### src/rtl/clean_pkg.sv
// Shared state codes and phase width for the drum self-clean sequencer.
package clean_pkg;

    localparam int PHASE_W = 3;

    localparam logic [PHASE_W-1:0] ST_IDLE  = 3'd0;
    localparam logic [PHASE_W-1:0] ST_FILL  = 3'd1;
    localparam logic [PHASE_W-1:0] ST_SCRUB = 3'd2;
    localparam logic [PHASE_W-1:0] ST_DRAIN = 3'd3;
    localparam logic [PHASE_W-1:0] ST_FAULT = 3'd7;

endpackage

### src/rtl/clean_phase_timer.sv
// Phase cycle counter: clears on phase entry, counts while enabled and flags the terminal count.
module clean_phase_timer #(
    parameter int CNT_W = 8
) (
    input  logic             clk_i,
    input  logic             rst_ni,
    input  logic             clr_i,
    input  logic             en_i,
    input  logic [CNT_W-1:0] term_i,
    output logic             hit_o
);

    logic [CNT_W-1:0] cnt_q;
    logic [CNT_W-1:0] cnt_d;

    always_comb begin
        cnt_d = cnt_q;
        if (clr_i) begin
            cnt_d = '0;
        end else if (en_i) begin
            cnt_d = cnt_q + CNT_W'(1);
        end
    end

    always_ff @(posedge clk_i or negedge rst_ni) begin
        if (!rst_ni) begin
            cnt_q <= '0;
        end else begin
            cnt_q <= cnt_d;
        end
    end

    // Compares the current count, so the last cycle of a phase is the one where hit_o is high.
    assign hit_o = (cnt_q == term_i);

endmodule

### src/rtl/auto_clean_sequencer.sv
// Drum self-clean controller: FILL -> SCRUB -> DRAIN plus optional rinse passes,
// with abort, quick/deep scrub and a drain-timeout fault.
module auto_clean_sequencer #(
    parameter int  CNT_W     = 8,
    parameter int  FILL_CYC  = 16,
    parameter int  SCRUB_CYC = 32,
    parameter int  RINSE_CYC = 8,
    parameter int  DRAIN_TO  = 64,
    parameter int  RINSE_MAX = 3,
    localparam int RINSE_W   = $clog2(RINSE_MAX + 1)
) (
    input  logic               clk_i,
    input  logic               rst_ni,
    input  logic               start_i,
    input  logic               abort_i,
    input  logic               deep_mode_i,
    input  logic [RINSE_W-1:0] rinse_req_i,
    input  logic               drum_empty_i,
    output logic               valve_on_o,
    output logic               motor_on_o,
    output logic               pump_on_o,
    output logic               busy_o,
    output logic [2:0]         phase_o,
    output logic               done_o,
    output logic               aborted_o,
    output logic               fault_o
);

    import clean_pkg::*;

    localparam int CNT_MAX = 2 ** CNT_W - 1;

    generate
        if ((2 * SCRUB_CYC - 1 > CNT_MAX) || (DRAIN_TO - 1 > CNT_MAX) ||
            (FILL_CYC - 1 > CNT_MAX) || (RINSE_CYC - 1 > CNT_MAX)) begin : g_cnt_w_check
            $error("auto_clean_sequencer: CNT_W too narrow for the configured phase lengths");
        end
    endgenerate

    localparam logic [CNT_W-1:0]   FILL_TERM  = CNT_W'(FILL_CYC - 1);
    localparam logic [CNT_W-1:0]   QUICK_TERM = CNT_W'(SCRUB_CYC - 1);
    localparam logic [CNT_W-1:0]   DEEP_TERM  = CNT_W'(2 * SCRUB_CYC - 1);
    localparam logic [CNT_W-1:0]   RINSE_TERM = CNT_W'(RINSE_CYC - 1);
    localparam logic [CNT_W-1:0]   DRAIN_TERM = CNT_W'(DRAIN_TO - 1);
    localparam logic [RINSE_W-1:0] RINSE_LIM  = RINSE_W'(RINSE_MAX);

    logic [PHASE_W-1:0] state_q, state_d;
    logic [RINSE_W-1:0] rinse_left_q, rinse_left_d;
    logic               pass_q, pass_d;
    logic               abort_flag_q, abort_flag_d;
    logic               deep_q, deep_d;
    logic               done_d, aborted_d;
    logic               valve_q, motor_q, pump_q, busy_q, done_q, aborted_q, fault_q;
    logic [RINSE_W-1:0] rinse_clamped;
    logic [CNT_W-1:0]   term;
    logic               timer_en;
    logic               hit;

    assign rinse_clamped = (rinse_req_i > RINSE_LIM) ? RINSE_LIM : rinse_req_i;
    assign timer_en      = (state_q == ST_FILL) || (state_q == ST_SCRUB) || (state_q == ST_DRAIN);

    always_comb begin
        term = FILL_TERM;
        case (state_q)
            ST_SCRUB: term = pass_q ? RINSE_TERM : (deep_q ? DEEP_TERM : QUICK_TERM);
            ST_DRAIN: term = DRAIN_TERM;
            default:  term = FILL_TERM;
        endcase
    end

    clean_phase_timer #(
        .CNT_W (CNT_W)
    ) u_timer (
        .clk_i  (clk_i),
        .rst_ni (rst_ni),
        .clr_i  (state_d != state_q),
        .en_i   (timer_en),
        .term_i (term),
        .hit_o  (hit)
    );

    always_comb begin
        state_d      = state_q;
        rinse_left_d = rinse_left_q;
        pass_d       = pass_q;
        abort_flag_d = abort_flag_q;
        deep_d       = deep_q;
        done_d       = 1'b0;
        aborted_d    = 1'b0;
        case (state_q)
            ST_IDLE: begin
                if (start_i && !abort_i) begin
                    state_d      = ST_FILL;
                    deep_d       = deep_mode_i;
                    rinse_left_d = rinse_clamped;
                    pass_d       = 1'b0;
                    abort_flag_d = 1'b0;
                end
            end
            ST_FILL, ST_SCRUB: begin
                if (abort_i) begin
                    state_d      = ST_DRAIN;
                    abort_flag_d = 1'b1;
                    rinse_left_d = '0;
                end else if (hit) begin
                    state_d = (state_q == ST_FILL) ? ST_SCRUB : ST_DRAIN;
                end
            end
            ST_DRAIN: begin
                // An empty drum on the timeout cycle still counts as a clean finish.
                if (drum_empty_i) begin
                    if (abort_flag_q) begin
                        state_d   = ST_IDLE;
                        aborted_d = 1'b1;
                    end else if (rinse_left_q != '0) begin
                        state_d      = ST_FILL;
                        rinse_left_d = rinse_left_q - RINSE_W'(1);
                        pass_d       = 1'b1;
                    end else begin
                        state_d = ST_IDLE;
                        done_d  = 1'b1;
                    end
                end else if (hit) begin
                    state_d = ST_FAULT;
                end
            end
            ST_FAULT: begin
                if (start_i) begin
                    state_d = ST_IDLE;
                end
            end
            default: state_d = ST_IDLE;
        endcase
    end

    always_ff @(posedge clk_i or negedge rst_ni) begin
        if (!rst_ni) begin
            state_q      <= ST_IDLE;
            rinse_left_q <= '0;
            pass_q       <= 1'b0;
            abort_flag_q <= 1'b0;
            deep_q       <= 1'b0;
            valve_q      <= 1'b0;
            motor_q      <= 1'b0;
            pump_q       <= 1'b0;
            busy_q       <= 1'b0;
            done_q       <= 1'b0;
            aborted_q    <= 1'b0;
            fault_q      <= 1'b0;
        end else begin
            state_q      <= state_d;
            rinse_left_q <= rinse_left_d;
            pass_q       <= pass_d;
            abort_flag_q <= abort_flag_d;
            deep_q       <= deep_d;
            valve_q      <= (state_d == ST_FILL);
            motor_q      <= (state_d == ST_SCRUB);
            pump_q       <= (state_d == ST_DRAIN);
            busy_q       <= (state_d != ST_IDLE);
            done_q       <= done_d;
            aborted_q    <= aborted_d;
            fault_q      <= (state_d == ST_FAULT);
        end
    end

    assign valve_on_o = valve_q;
    assign motor_on_o = motor_q;
    assign pump_on_o  = pump_q;
    assign busy_o     = busy_q;
    assign phase_o    = state_q;
    assign done_o     = done_q;
    assign aborted_o  = aborted_q;
    assign fault_o    = fault_q;

endmodule
### config.mk
export PLATFORM = asap7
export DESIGN_NAME = auto_clean_sequencer
export DESIGN_NICKNAME = d
export VERILOG_FILES = /design/src/rtl/clean_pkg.sv /design/src/rtl/clean_phase_timer.sv /design/src/rtl/auto_clean_sequencer.sv
export SDC_FILE = /design/constraint.sdc
export NUM_CORES = 1
export LEC_CHECK = 0
export ABC_CLOCK_PERIOD_IN_PS = 595
export BUFFER_PORTS_ARGS = -buffer_cell BUFx2_ASAP7_75t_R
export CAP_MARGIN = 25
export CORE_ASPECT_RATIO = 1.1
export CORE_UTILIZATION = 40
export CORNER = TC
export CTS_BUF_LIST = BUFx16f_ASAP7_75t_R
export DETAILED_ROUTE_END_ITERATION = 16
export GPL_ROUTABILITY_DRIVEN = 1
export PLACE_DENSITY = 0.67
export SLEW_MARGIN = 25
export SYNTH_ARGS = -nofsm -noshare
export SYNTH_HDL_FRONTEND = slang
export SYNTH_SLANG_ARGS = --single-unit
### constraint.sdc
# times in ps, capacitances in fF
create_clock -name clk_i -period 595 [get_ports clk_i]
set_input_delay 29.75 -clock clk_i [delete_from_list [all_inputs] [get_ports clk_i]]
set_output_delay 29.75 -clock clk_i [all_outputs]
set_load 0.5 [all_outputs]
Word level (Yosys, flattened, before mapping)

Index checks and enable logic that the tools add are counted.

Register bits after elaboration: 23
Bits of input ports: 8

Add/sub/neg operators: 2
Equal/unequal tests: 15
Multiplexer cells: 35
Reduce and logical (&&, ||, !) cells: 16

Operators by type and width:

| operator                                               | number |
|---|---|
| two-way mux 3 bit                                      | 6 |
| two-way mux 8 bit                                      | 2 |
| two-way mux 1 bit                                      | 15 |
| == test 3 x 2 -> 1 bit (second input constant)         | 4 |
| two-way mux 6 bit                                      | 2 |
| case mux 3 bit (4 select lines)                        | 1 |
| case mux 6 bit (2 select lines)                        | 1 |
| two-way mux 2 bit                                      | 5 |
| adder 8 x 1 -> 8 bit (second input constant)           | 1 |
| == test 8 x 6 -> 1 bit                                 | 1 |
| inequality test 2 bit (second input constant)          | 4 |
| nonzero test 2 bit                                     | 4 |
| == test 3 x 1 -> 1 bit (second input constant)         | 2 |
| == test 3 bit (second input constant)                  | 2 |
| case mux 2 bit (3 select lines)                        | 1 |
| AND reduction 6 bit                                    | 1 |
| nonzero test 3 bit                                     | 2 |
| AND reduction 5 bit                                    | 1 |
| case mux 1 bit (2 select lines)                        | 2 |
| zero test 3 bit                                        | 1 |
| inequality test 3 bit                                  | 1 |
| AND reduction 3 bit                                    | 1 |
| logical OR 1 bit                                       | 2 |
| inequality test 2 x 1 -> 1 bit (second input constant) | 1 |
| other kinds (5)                                        | 5 |

Logic depth before layout (Yosys ltp)

Gate-level depths: netlist of run 1.

Depth in word-level cells: 9
Gate-level depth with buffers: 10
Depth with buffers taken out: 7

Hierarchy

Synthesis of run 1 repeated with hierarchy kept, for this count alone.

Cell total of the unflattened synthesis: 142
Area, all modules: 19.960 µm²

Modules (own cells, without submodules):

| module               | times used | cells each | area each (µm²) | seq. area each (µm²) |
|---|---|---|---|---|
| auto_clean_sequencer | 1          | 98         | 12.860          | 5.307 |
| clean_phase_timer    | 1          | 44         | 7.100           | 3.033 |

Worst setup path after synthesis of run 1

No wires, ideal clock.

Path kind: reg2reg
From: register state_q[1], in the netlist phase_o[1]
To: register pump_q, in the netlist pump_on_o
Library setup time: 21.8 ps
Arrival time: 310.3 ps
Required time: 573.2 ps
Slack: 262.9 ps
Stages on the path, launching flop included: 9
Buffers on the path: 2
Cells stage by stage: DFFASRHQNx1 BUFx3 OR4x1 XNOR2x1 OR4x1 XNOR2x2 OA21x2 BUFx6f AND4x2

Word-level cells in the longest chain between the ends: 7
Elaborated cells between the ends (all ways): 17
Classes of those cells: eq/ne (6); mux (9); reduce/logical (2)

Ends and longest elaborated chain:

| item                                        | line                                                     | RTL |
|---|---|---|
| from (decl)                                 | auto_clean_sequencer.sv:47                               | `logic [PHASE_W-1:0] state_q, state_d;` |
| from (signal assigned)                      | auto_clean_sequencer.sv:151                              | `state_q <= state_d;` |
| == test 3 x 2 -> 1 bit                      | auto_clean_sequencer.sv:64, auto_clean_sequencer.sv:90   |  |
| case mux 6 bit (2 select lines)             | auto_clean_sequencer.sv:64                               | `case (state_q)` |
| == test 8 x 6 -> 1 bit                      | clean_phase_timer.sv:34                                  | `assign hit_o = (cnt_q == term_i);` |
| two-way mux 3 bit, on equally long branches | auto_clean_sequencer.sv:123, auto_clean_sequencer.sv:105 |  |
| two-way mux 3 bit, on equally long branches | auto_clean_sequencer.sv:111, auto_clean_sequencer.sv:101 |  |
| case mux 3 bit (4 select lines) *           | auto_clean_sequencer.sv:90                               | `case (state_q)` |
| via state_d[0]                              | auto_clean_sequencer.sv:47                               |  |
| == test 3 x 2 -> 1 bit *                    | auto_clean_sequencer.sv:158                              | `pump_q <= (state_d == ST_DRAIN);` |
| to (signal assigned)                        | auto_clean_sequencer.sv:158                              |  |
| to (decl)                                   | auto_clean_sequencer.sv:53                               | `logic valve_q, motor_q, pump_q, busy_q, done_q, aborted_q, fault_q;` |

The timed path passes the listed nets; every way through them passes the cells marked *.
A chain may end at the register's enable or synchronous reset.

==> results of run 1 <==
cell usage in the layout (no fill, tap or decap), drive strengths merged:
cell / instances
BUF: 20
OR4: 4
AOI21: 1
AO32: 2
XOR2: 4
NOR2: 4
OA21: 7
TIEHI: 22
AO21: 7
OAI21: 7
AND4: 5
NAND2: 13
OA211: 5
OR2: 5
AND3: 9
OA22: 1
DFFASRHQN: 22
OR3: 11
XNOR2: 3
AND2: 8
INV: 17
state kept, by name, summed over array words and instances, names as in the netlist:
name           cells
pass_q             1
pump_on_o          1
done_o             1
motor_on_o         1
abort_flag_q       1
valve_on_o         1
aborted_o          1
fault_o            1
u_timer.cnt_q      8
phase_o            2
rinse_left_q       2
busy_o             1
deep_q             1
layer usage:
layer	wire, um	track usage (%)
M7	0	0
M6	0	0
M5	13	2.38
M4	21	1.21
M3	184	11.5
M2	127	11.7
power groups by stage:
stage / registers, W / clock network (W) / logic [W]
after CTS: 0.0000736 / 0.0000528 / 0.000108
final: 0.0000735 / 0.0000520 / 0.000108
after global placement: 0.0000740 / 0 / 0.000107
after global routing: 0.0000749 / 0.0000538 / 0.000114
after detailed placement: 0.0000742 / 0 / 0.000108
after floorplan: 0.0000663 / 0 / 0.000107
stage by stage:
step	setup slack, ps	utilization, %
finish	203	50.6
global route	191	50.6
CTS	204	50.6
detailed placement	204	48.4
global placement	211	48.4
floorplan	263	-
cell families after synthesis:
kind of cell	count (synthesis)
AOI/OAI and AO/OA	30
xor gates and xnor gates	7
buffers and inverters	24
DFF	22
other	1
and+or+nand+nor	59
critical path, cell delays in order (launching register included):
cell and delay, ps:
DFFASRHQNx1 121, OA211x2 77, XNOR2x2 30, OR4x1 27, OR2x2 30, AND4x1 53, AND3x1 34
final cells by class:
class                      instances  area (um^2)  share of cell area, %
multi-input combinational         96         9.67                   41.0
inverter                          16        0.846                   3.58
clock buffer                       3        0.962                   4.08
timing repair buffer              17         1.24                   5.25
tie                               22        0.962                   4.08
tap                               52         1.52                   6.43
sequential                        22         8.34                   35.4
clock inverter                     1       0.0583                  0.247
worst min path at each step:
stage / slack [ps] / end
finish: 7 / done_o$_DFF_PN0_
global route: 9 / done_o$_DFF_PN0_
CTS: 8 / done_o$_DFF_PN0_
detailed placement: 48 / done_o$_DFF_PN0_
global placement: 48 / abort_flag_q$_DFFE_PN0P_
floorplan: 9 / abort_flag_q$_DFFE_PN0P_
==> flow_metrics.env, run 1 <==
export IMPL_powerDensity_nw_per_um2=9910
export IMPL_viasPerCell=5.99
export IMPL_grt_pass1_wl_um=580
export IMPL_ys_ff_latch=22
export IMPL_cp_end_kind="flip-flop"
export IMPL_synthAdderAreaFrac_pct=0
export IMPL_whs_ps=6.86
export IMPL_cts_buffer_depth=2
export IMPL_critPathLaunch="fault_o$_DFF_PN0_"
export IMPL_synth_common_cells="DFFASRHQNx1, NAND2x1, INVx1"
export IMPL_async_flop_share_pct=100
export IMPL_switching_share_pct=36.3
export IMPL_cts_buffers=3
export IMPL_die_y_um=9.36
export IMPL_synth_compound_area_share_pct=16.3
export IMPL_fin_crit_sh_pct=65.9
export IMPL_postCtsHoldBufs=0
export IMPL_gp_congestion=0.499
export IMPL_r2r_setup_slack_ps=203
export IMPL_layout_drive_gt1_share_pct=32.8
export IMPL_p_int_w=0.000149
export IMPL_core_area_um2=46.6
export IMPL_tightest_slew_ps=164
export IMPL_synth_comb_area_leader="simple AND/OR/NAND/NOR gates"
export IMPL_ir_worst_vdd_mv=2.25
export IMPL_seq_power_share_pct=31.5
export IMPL_path_max_fanout=18
export IMPL_status="finished, final reports clean"
export IMPL_cts_sinks=22
export IMPL_route_detailed_drc=0
export IMPL_die_area_um2=81.4
export IMPL_overflow=0
export IMPL_avgRoutedWirePerCell_um=1.52
export IMPL_fin_setup_tns_ps=0
export IMPL_synth_simple_gate_area_share_pct=26.9
export IMPL_start_kind="flip-flop"
export IMPL_cts_resized=0
export IMPL_synth_top_cell_area_share_pct=42.3
export IMPL_drv_cap=0
export IMPL_fin_nets=186
export IMPL_yosys_top_cells_area="DFFASRHQNx1, NAND2x1, OR3x1"
export IMPL_finalPower_w=0.000234
export IMPL_dp_final_hpwl_um=268
export IMPL_yosysMostFrequentCell="DFFASRHQNx1"
export IMPL_critPathArrivalTime_ps=412
export IMPL_grtUsageTotal_pct=5.50
export IMPL_drtIter0Drc=26
export IMPL_cts_tree="done"
export IMPL_cts_root_buf="BUFx16f"
export IMPL_num_rows=26
export IMPL_hold_class="in -> async"
export IMPL_area_growth_pct=19.7
export IMPL_p_sw_w=0.0000849
export IMPL_wirelength_um=347
export IMPL_p_leak_nw=16.3
export IMPL_finalMaxSlewViolations=0
export IMPL_r2r_start="fault_o$_DFF_PN0_"
export IMPL_fillers=234
export IMPL_portBuffers=17
export IMPL_slew_limit_headroom_pct=48.9
export IMPL_power_frac_comb_pct=46.3
export IMPL_grt_setup_unrepaired="false"
export IMPL_ys_flop_type="DFFASRHQNx1"
export IMPL_syn_area_um2=19.7
export IMPL_final_cells=229
export IMPL_grt_max_degree=23
export IMPL_grt_pass1_vias=1313
export IMPL_clock_latency_ps=38
export IMPL_setup_viol=0
export IMPL_fmax_mhz=2550
export IMPL_final_area_um2=23.6
export IMPL_worstPathRequired_ps=614
export IMPL_postCtsSetupBuffers=0
export IMPL_drtAntennaViolNets=0
export IMPL_synthXorXnorAreaFrac_pct=5.77
export IMPL_setup_worst_path_class="reg -> reg"
export IMPL_r2r_cells=6
export IMPL_drtPass1Iterations=2
export IMPL_synth_seq_area_share_pct=42.3
export IMPL_yosysWarnings=1
export IMPL_yosysTopAreaCell="DFFASRHQNx1"
export IMPL_synth_distinct_cells=27
export IMPL_htreeDepth=1
export IMPL_p_clk_share_pct=22.3
export IMPL_hold_viol_final=0
export IMPL_antenna_cells=0
export IMPL_clk_pin_slew_ps=11
export IMPL_avgSynthCellArea_um2=0.138
export IMPL_dieWidth_um=8.69
export IMPL_num_io_pins=18
export IMPL_clock_skew_ps=2.60
export IMPL_initial_core_util_pct=42.3
export IMPL_place_area_um2=22.6
export IMPL_timing_final_crit_period_ps=392
export IMPL_num_vias=1372
export IMPL_dp_cells=225
export IMPL_synth_cells=143
export IMPL_crit_end="u_timer.cnt_q[6]$_DFFE_PN0P_"
export IMPL_r2r_end="u_timer.cnt_q[6]$_DFFE_PN0P_"
Power figures use the tool's default switching activity.
==> inputs of run 2 (changes only) <==
Settings changed: ABC_CLOCK_PERIOD_IN_PS 595 to 314, PLACE_DENSITY 0.67 to 0.69.
Clock period 595 ps to 314 ps, I/O delays scaled along.
==> run 2 against run 1 <==
  * The flow now finishes with violations (negative setup slack)
  * Flip-flop and latch count did not move
  * Clock power rose by 92%
  * Die area did not move
  * Wire length rose by 16%
  * First-iteration DRC count rose by 27%
  * Largest power group unchanged
==> flow_metrics.env, run 2 (same netlist as run 1, synthesis figures left out) <==
export IMPL_viasPerCell=5.72
export IMPL_drtAntennaViolNets=0
export IMPL_largest_register="u_timer.cnt_q"
export IMPL_path_max_fanout=5
export IMPL_cts_buffer_depth=2
export IMPL_start_kind="flip-flop"
export IMPL_avgRoutedWirePerCell_um=1.53
export IMPL_grt_use_m3_pct=14.0
export IMPL_p_leak_nw=21.8
export IMPL_grt_pass1_vias=1435
export IMPL_initial_core_util_pct=42.3
export IMPL_violations="negative setup slack"
export IMPL_post_route_util_pct=57.5
export IMPL_num_rows=26
export IMPL_clk_pin_slew_ps=11
export IMPL_cts_buffers=3
export IMPL_gr_usage_m2_pct=13.4
export IMPL_cp_end_kind="flip-flop"
export IMPL_finalMaxSlewViolations=0
export IMPL_grtUsageTotal_pct=6.49
export IMPL_gp_congestion=0.534
export IMPL_critPathArrivalTime_ps=347
export IMPL_drv_cap=0
export IMPL_fin_nets=219
export IMPL_fin_crit_sh_pct=104
export IMPL_ir_worst_vdd_mv=4.21
export IMPL_route_detailed_drc=0
export IMPL_slew_limit_headroom_pct=69.0
export IMPL_die_area_um2=81.4
export IMPL_powerDensity_nw_per_um2=19400
export IMPL_worstPathRequired_ps=333
export IMPL_grt_setup_unrepaired="true"
export IMPL_final_cell_mix="BUFx3, DFFASRHQNx1, TIEHIx1"
export IMPL_htreeDepth=1
export IMPL_wirelength_um=402
export IMPL_clock_skew_ps=1.60
export IMPL_grt_max_degree=23
export IMPL_largest_register_ffs=8
export IMPL_cp_top_family="simple AND/OR/NAND/NOR gates"
export IMPL_slowest_delay_ps=72
export IMPL_die_y_um=9.36
export IMPL_tightest_slew_ps=99.2
export IMPL_setup_worst_path_class="reg -> reg"
export IMPL_hold_viol_final=0
export IMPL_num_vias=1499
export IMPL_cts_tree="done"
export IMPL_num_io_pins=18
export IMPL_grt_pass1_wl_um=674
export IMPL_setup_viol=12
export IMPL_timing_final_crit_period_ps=328
export IMPL_dp_final_hpwl_um=286
export IMPL_layout_drive_gt1_share_pct=44.3
export IMPL_cts_sinks=22
export IMPL_final_common_cell="BUFx3"
export IMPL_critPathBufInv=1
export IMPL_use_m4_pct=1.66
export IMPL_core_area_um2=46.6
export IMPL_whs_ps=0.804
export IMPL_finalWorstSetupSlack_ps=-13.7
export IMPL_dieWidth_um=8.69
export IMPL_busiest_layer="M3"
export IMPL_drtPass1Iterations=3
export IMPL_cpMaxStageDelayCell="DFFASRHQNx1"
export IMPL_status="finished, violations left"
export IMPL_clock_latency_ps=37
export IMPL_drtIter0Drc=33
export IMPL_hold_class="in -> reg"
export IMPL_portBuffers=17
export IMPL_cts_root_buf="BUFx16f"
export IMPL_fin_setup_tns_ps=-80.6
export IMPL_antenna_cells=0
export IMPL_crit_chain="BUFx3, AND2x4, OAI21x1, OA211x2, OR4x1, XNOR2x2, OA21x2, AND4x2"
export IMPL_area_growth_pct=36.1
export IMPL_fmax_mhz=3050
export IMPL_overflow=0
[run 2: power by group]
group | leakage (nW) | internal [W] | switching (W)
sequential | 3.48 | 0.000104 | 0.0000239
clock | 1.59 | 0.0000670 | 0.0000326
combinational | 16.7 | 0.000170 | 0.000124
[run 2: worst paths after layout]
check / start / to / slack (ps) / depth (start not counted)
hold reg to reg: pass_q$_DFFE_PN0P_ / pass_q$_DFFE_PN0P_ / 66 / 1
setup reg to reg: phase_o[0]$_DFF_PN0_ / pump_on_o$_DFF_PN0_ / -14 / 8
max in group asynchronous: rst_ni / u_timer.cnt_q[5]$_DFFE_PN0P_ / 283 / 2
hold / removal: deep_mode_i / deep_q$_DFFE_PN0P_ / 0.8 / 2
setup / recovery: phase_o[0]$_DFF_PN0_ / pump_on_o$_DFF_PN0_ / -14 / 8
min in group asynchronous: rst_ni / abort_flag_q$_DFFE_PN0P_ / 8 / 2
[run 2: per-stage QoR]
step	power, W	instances	cell area, um^2	worst slack [ps]
5_1_grt	0.000538	262	26.8	-18.6
4_1_cts	0.000514	260	26.6	-10.4
3_5_place_dp	0.000388	249	24.8	-16.2
6_report	0.000521	262	26.8	-13.7
2_1_floorplan	0.000331	164	20.7	-15.6
3_3_place_gp	0.000386	249	24.8	-10.9
[run 2: final cells by class]
class / count / area, um^2
clock buffer: 3 / 0.962
clock inverter: 1 / 0.0583
fill: 250 / 19.8
inverter: 16 / 0.846
multi-input combinational: 96 / 9.80
sequential: 22 / 8.34
tap: 52 / 1.52
tie: 22 / 0.962
timing repair buffer: 50 / 4.34
[run 2: routing by layer]
metal  wire length [um]  part of all wire, %
M7                    0                    0
M6                    0                    0
M5                   15                  3.7
M4                   32                  8.0
M3                  212                   53
M2                  141                   35
[run 2: worst reg2reg max path, stage delays in order (launching register included)]
cell and delay (ps):
DFFASRHQNx1 72, BUFx3 29, AND2x4 19, OAI21x1 9, OA211x2 38, OR4x1 47
XNOR2x2 35, OA21x2 26, AND4x2 34
[run 2: repair_timing]
| action | CTS | global route |
|---|---|---|
| hold endpoints to repair | 22 | 0 |
| pin swaps | 9 | 3 |
| setup buffers | 6 | 2 |
| resized for setup | 3 | 1 |
| setup endpoints to repair | 10 | 14 |
| hold buffers | 1 | 0 |
==> inputs of run 3 (changes only) <==
Settings changed: CORE_UTILIZATION 40 to 50, PLACE_DENSITY 0.69 to 0.81.
==> run 3 against run 2 <==
  * The flow still finishes with violations (negative setup slack)
  * Register-to-register slack gained 8 ps
  * Cell area is 4.1% lower
  * Sequential power hardly changed
  * Clock skew is 0.25 ps higher
  * Critical path type unchanged
  * Critical endpoint unchanged
==> flow_metrics.env, run 3 (same netlist as run 1, synthesis figures left out) <==
export IMPL_r2r_end="pump_on_o$_DFF_PN0_"
export IMPL_tightest_slew_ps=103
export IMPL_min_delay_start="deep_mode_i"
export IMPL_min_path_cells=2
export IMPL_hold_end="deep_q$_DFFE_PN0P_"
export IMPL_finalMaxSlewViolations=0
export IMPL_cts_tree="done"
export IMPL_clk_pin_slew_ps=11
export IMPL_drv_cap=0
export IMPL_num_io_pins=18
export IMPL_layout_drive_gt1_share_pct=41.3
export IMPL_overflow=0
export IMPL_ir_worst_vdd_mv=4.50
export IMPL_viasPerCell=5.82
export IMPL_initial_core_util_pct=51.2
export IMPL_grt_setup_unrepaired="true"
export IMPL_drtAntennaViolNets=0
export IMPL_core_area_um2=38.5
export IMPL_route_detailed_drc=0
export IMPL_antenna_cells=0
export IMPL_die_y_um=8.59
export IMPL_hold_class="in -> reg"
export IMPL_drtIter0Drc=38
export IMPL_clock_skew_ps=1.86
export IMPL_path_max_fanout=7
export IMPL_hold_viol_final=0
export IMPL_area_growth_pct=30.5
export IMPL_gp_congestion=0.527
export IMPL_r2r_start="phase_o[0]$_DFF_PN0_"
export IMPL_grt_pass1_vias=1378
export IMPL_cts_buffer_depth=2
export IMPL_wirelength_um=362
export IMPL_wl_m4_um=27
export IMPL_multiInputGateArea_um2=9.68
export IMPL_r2r_cells=7
export IMPL_htreeDepth=1
export IMPL_fin_setup_tns_ps=-7.11
export IMPL_num_rows=24
export IMPL_critPathArrivalTime_ps=338
export IMPL_dp_final_hpwl_um=300
export IMPL_num_vias=1450
export IMPL_violations="negative setup slack"
export IMPL_cp_end_kind="flip-flop"
export IMPL_start_kind="flip-flop"
export IMPL_drtPass1Iterations=2
export IMPL_fmax_mhz=3130
export IMPL_dieWidth_um=7.99
export IMPL_wl_m3_um=199
export IMPL_status="finished, violations left"
export IMPL_cts_sinks=22
export IMPL_cts_buffers=3
export IMPL_grt_pass1_wl_um=608
export IMPL_post_route_util_pct=66.8
export IMPL_portBuffers=17
export IMPL_timing_final_crit_period_ps=320
export IMPL_powerDensity_nw_per_um2=19100
export IMPL_finalWorstSetupSlack_ps=-5.58
export IMPL_clock_latency_ps=36
export IMPL_cts_root_buf="BUFx16f"
export IMPL_fin_nets=210
export IMPL_die_area_um2=68.6
export IMPL_avgRoutedWirePerCell_um=1.45
export IMPL_slew_limit_headroom_pct=67.9
export IMPL_ff_latch_area_um2=8.34
export IMPL_fin_crit_sh_pct=102
export IMPL_worstPathRequired_ps=332
export IMPL_final_area_um2=25.7
export IMPL_place_area_um2=24.0
export IMPL_r2r_setup_slack_ps=-6
export IMPL_routed_top_layer="M5"
export IMPL_final_cell_mix="DFFASRHQNx1, TIEHIx1, BUFx3"
export IMPL_p_leak_nw=20.2
export IMPL_fillers=212
export IMPL_largest_register_ffs=8
export IMPL_wl_m2_um=127
export IMPL_largest_register="u_timer.cnt_q"
export IMPL_setup_viol=2
export IMPL_setup_worst_path_class="reg -> reg"
export IMPL_grt_max_degree=23
export IMPL_grtUsageTotal_pct=6.61
-- run 3: changes by cell type in the layout (fill, tap and decap cells not counted) --
cell	delta
BUFx6f	-2
AND2x4	-1
BUFx3	-8
AND2x2	+1
NAND2x2	-1
BUFx4f	+1
NAND2x1	+1
-- run 3: final cells by class --
| cell class | instances | area share (%) |
|---|---|---|
| tie cells | 22 | 3.74 |
| flip-flops and latches | 22 | 32.4 |
| clock buffers | 3 | 3.74 |
| inverters | 16 | 3.29 |
| clock inverters | 1 | 0.227 |
| multi-input cells | 96 | 37.6 |
| repair buffers | 41 | 13.5 |
| well taps | 48 | 5.44 |
-- run 3: where the power goes --
part | switching (W) | total (W) | internal [W]
sequential | 0.0000220 | 0.000126 | 0.000104
clock | 0.0000307 | 0.0000977 | 0.0000670
combinational | 0.000118 | 0.000267 | 0.000148
-- run 3: worst max-delay path, stage by stage, from the launching register on --
cell and delay, ps:
DFFASRHQNx1 78, INVx2 17, OR4x1 42, XNOR2x1 23
OR4x1 49, XNOR2x2 34, OA21x2 25, AND4x2 33
-- run 3: what timing repair did --
action,4_1_cts,5_1_grt
setup buffers,4,1
setup endpoints to repair,10,11
endpoints found under the hold margin,22,0
pin swaps,4,0
hold buffers,1,0
gates resized for setup,0,1
-- run 3: stage by stage --
step	hold WS, ps	std cells	total power [W]	setup WS [ps]
after CTS	1.61	248	0.000491	-5.75
after floorplan	-5.46	164	0.000331	-15.6
after global routing	0.845	249	0.000507	-13.8
after detailed placement	33.5	239	0.000382	-12.8
after global placement	33.4	239	0.000374	-7.09
final	2.00	249	0.000490	-5.58
-- run 3: worst max-delay path by stage --
stage	start	endpoint	slack [ps]	depth (start not counted)
final	phase_o[0]$_DFF_PN0_	pump_on_o$_DFF_PN0_	-6	7
after global routing	phase_o[0]$_DFF_PN0_	pump_on_o$_DFF_PN0_	-14	7
after CTS	phase_o[0]$_DFF_PN0_	pump_on_o$_DFF_PN0_	-6	7
after detailed placement	phase_o[0]$_DFF_PN0_	pump_on_o$_DFF_PN0_	-13	7
after global placement	fault_o$_DFF_PN0_	pump_on_o$_DFF_PN0_	-7	6
after floorplan	phase_o[1]$_DFF_PN0_	pump_on_o$_DFF_PN0_	-16	8
-- run 3: layer usage --
layer / global-route usage, % / vias up
M1: - / 574
M2: 14.0 / 789
M3: 14.6 / 77
M4: 1.48 / 10
M5: 1.73 / 0
M6: 0 / 0
M7: 0 / -
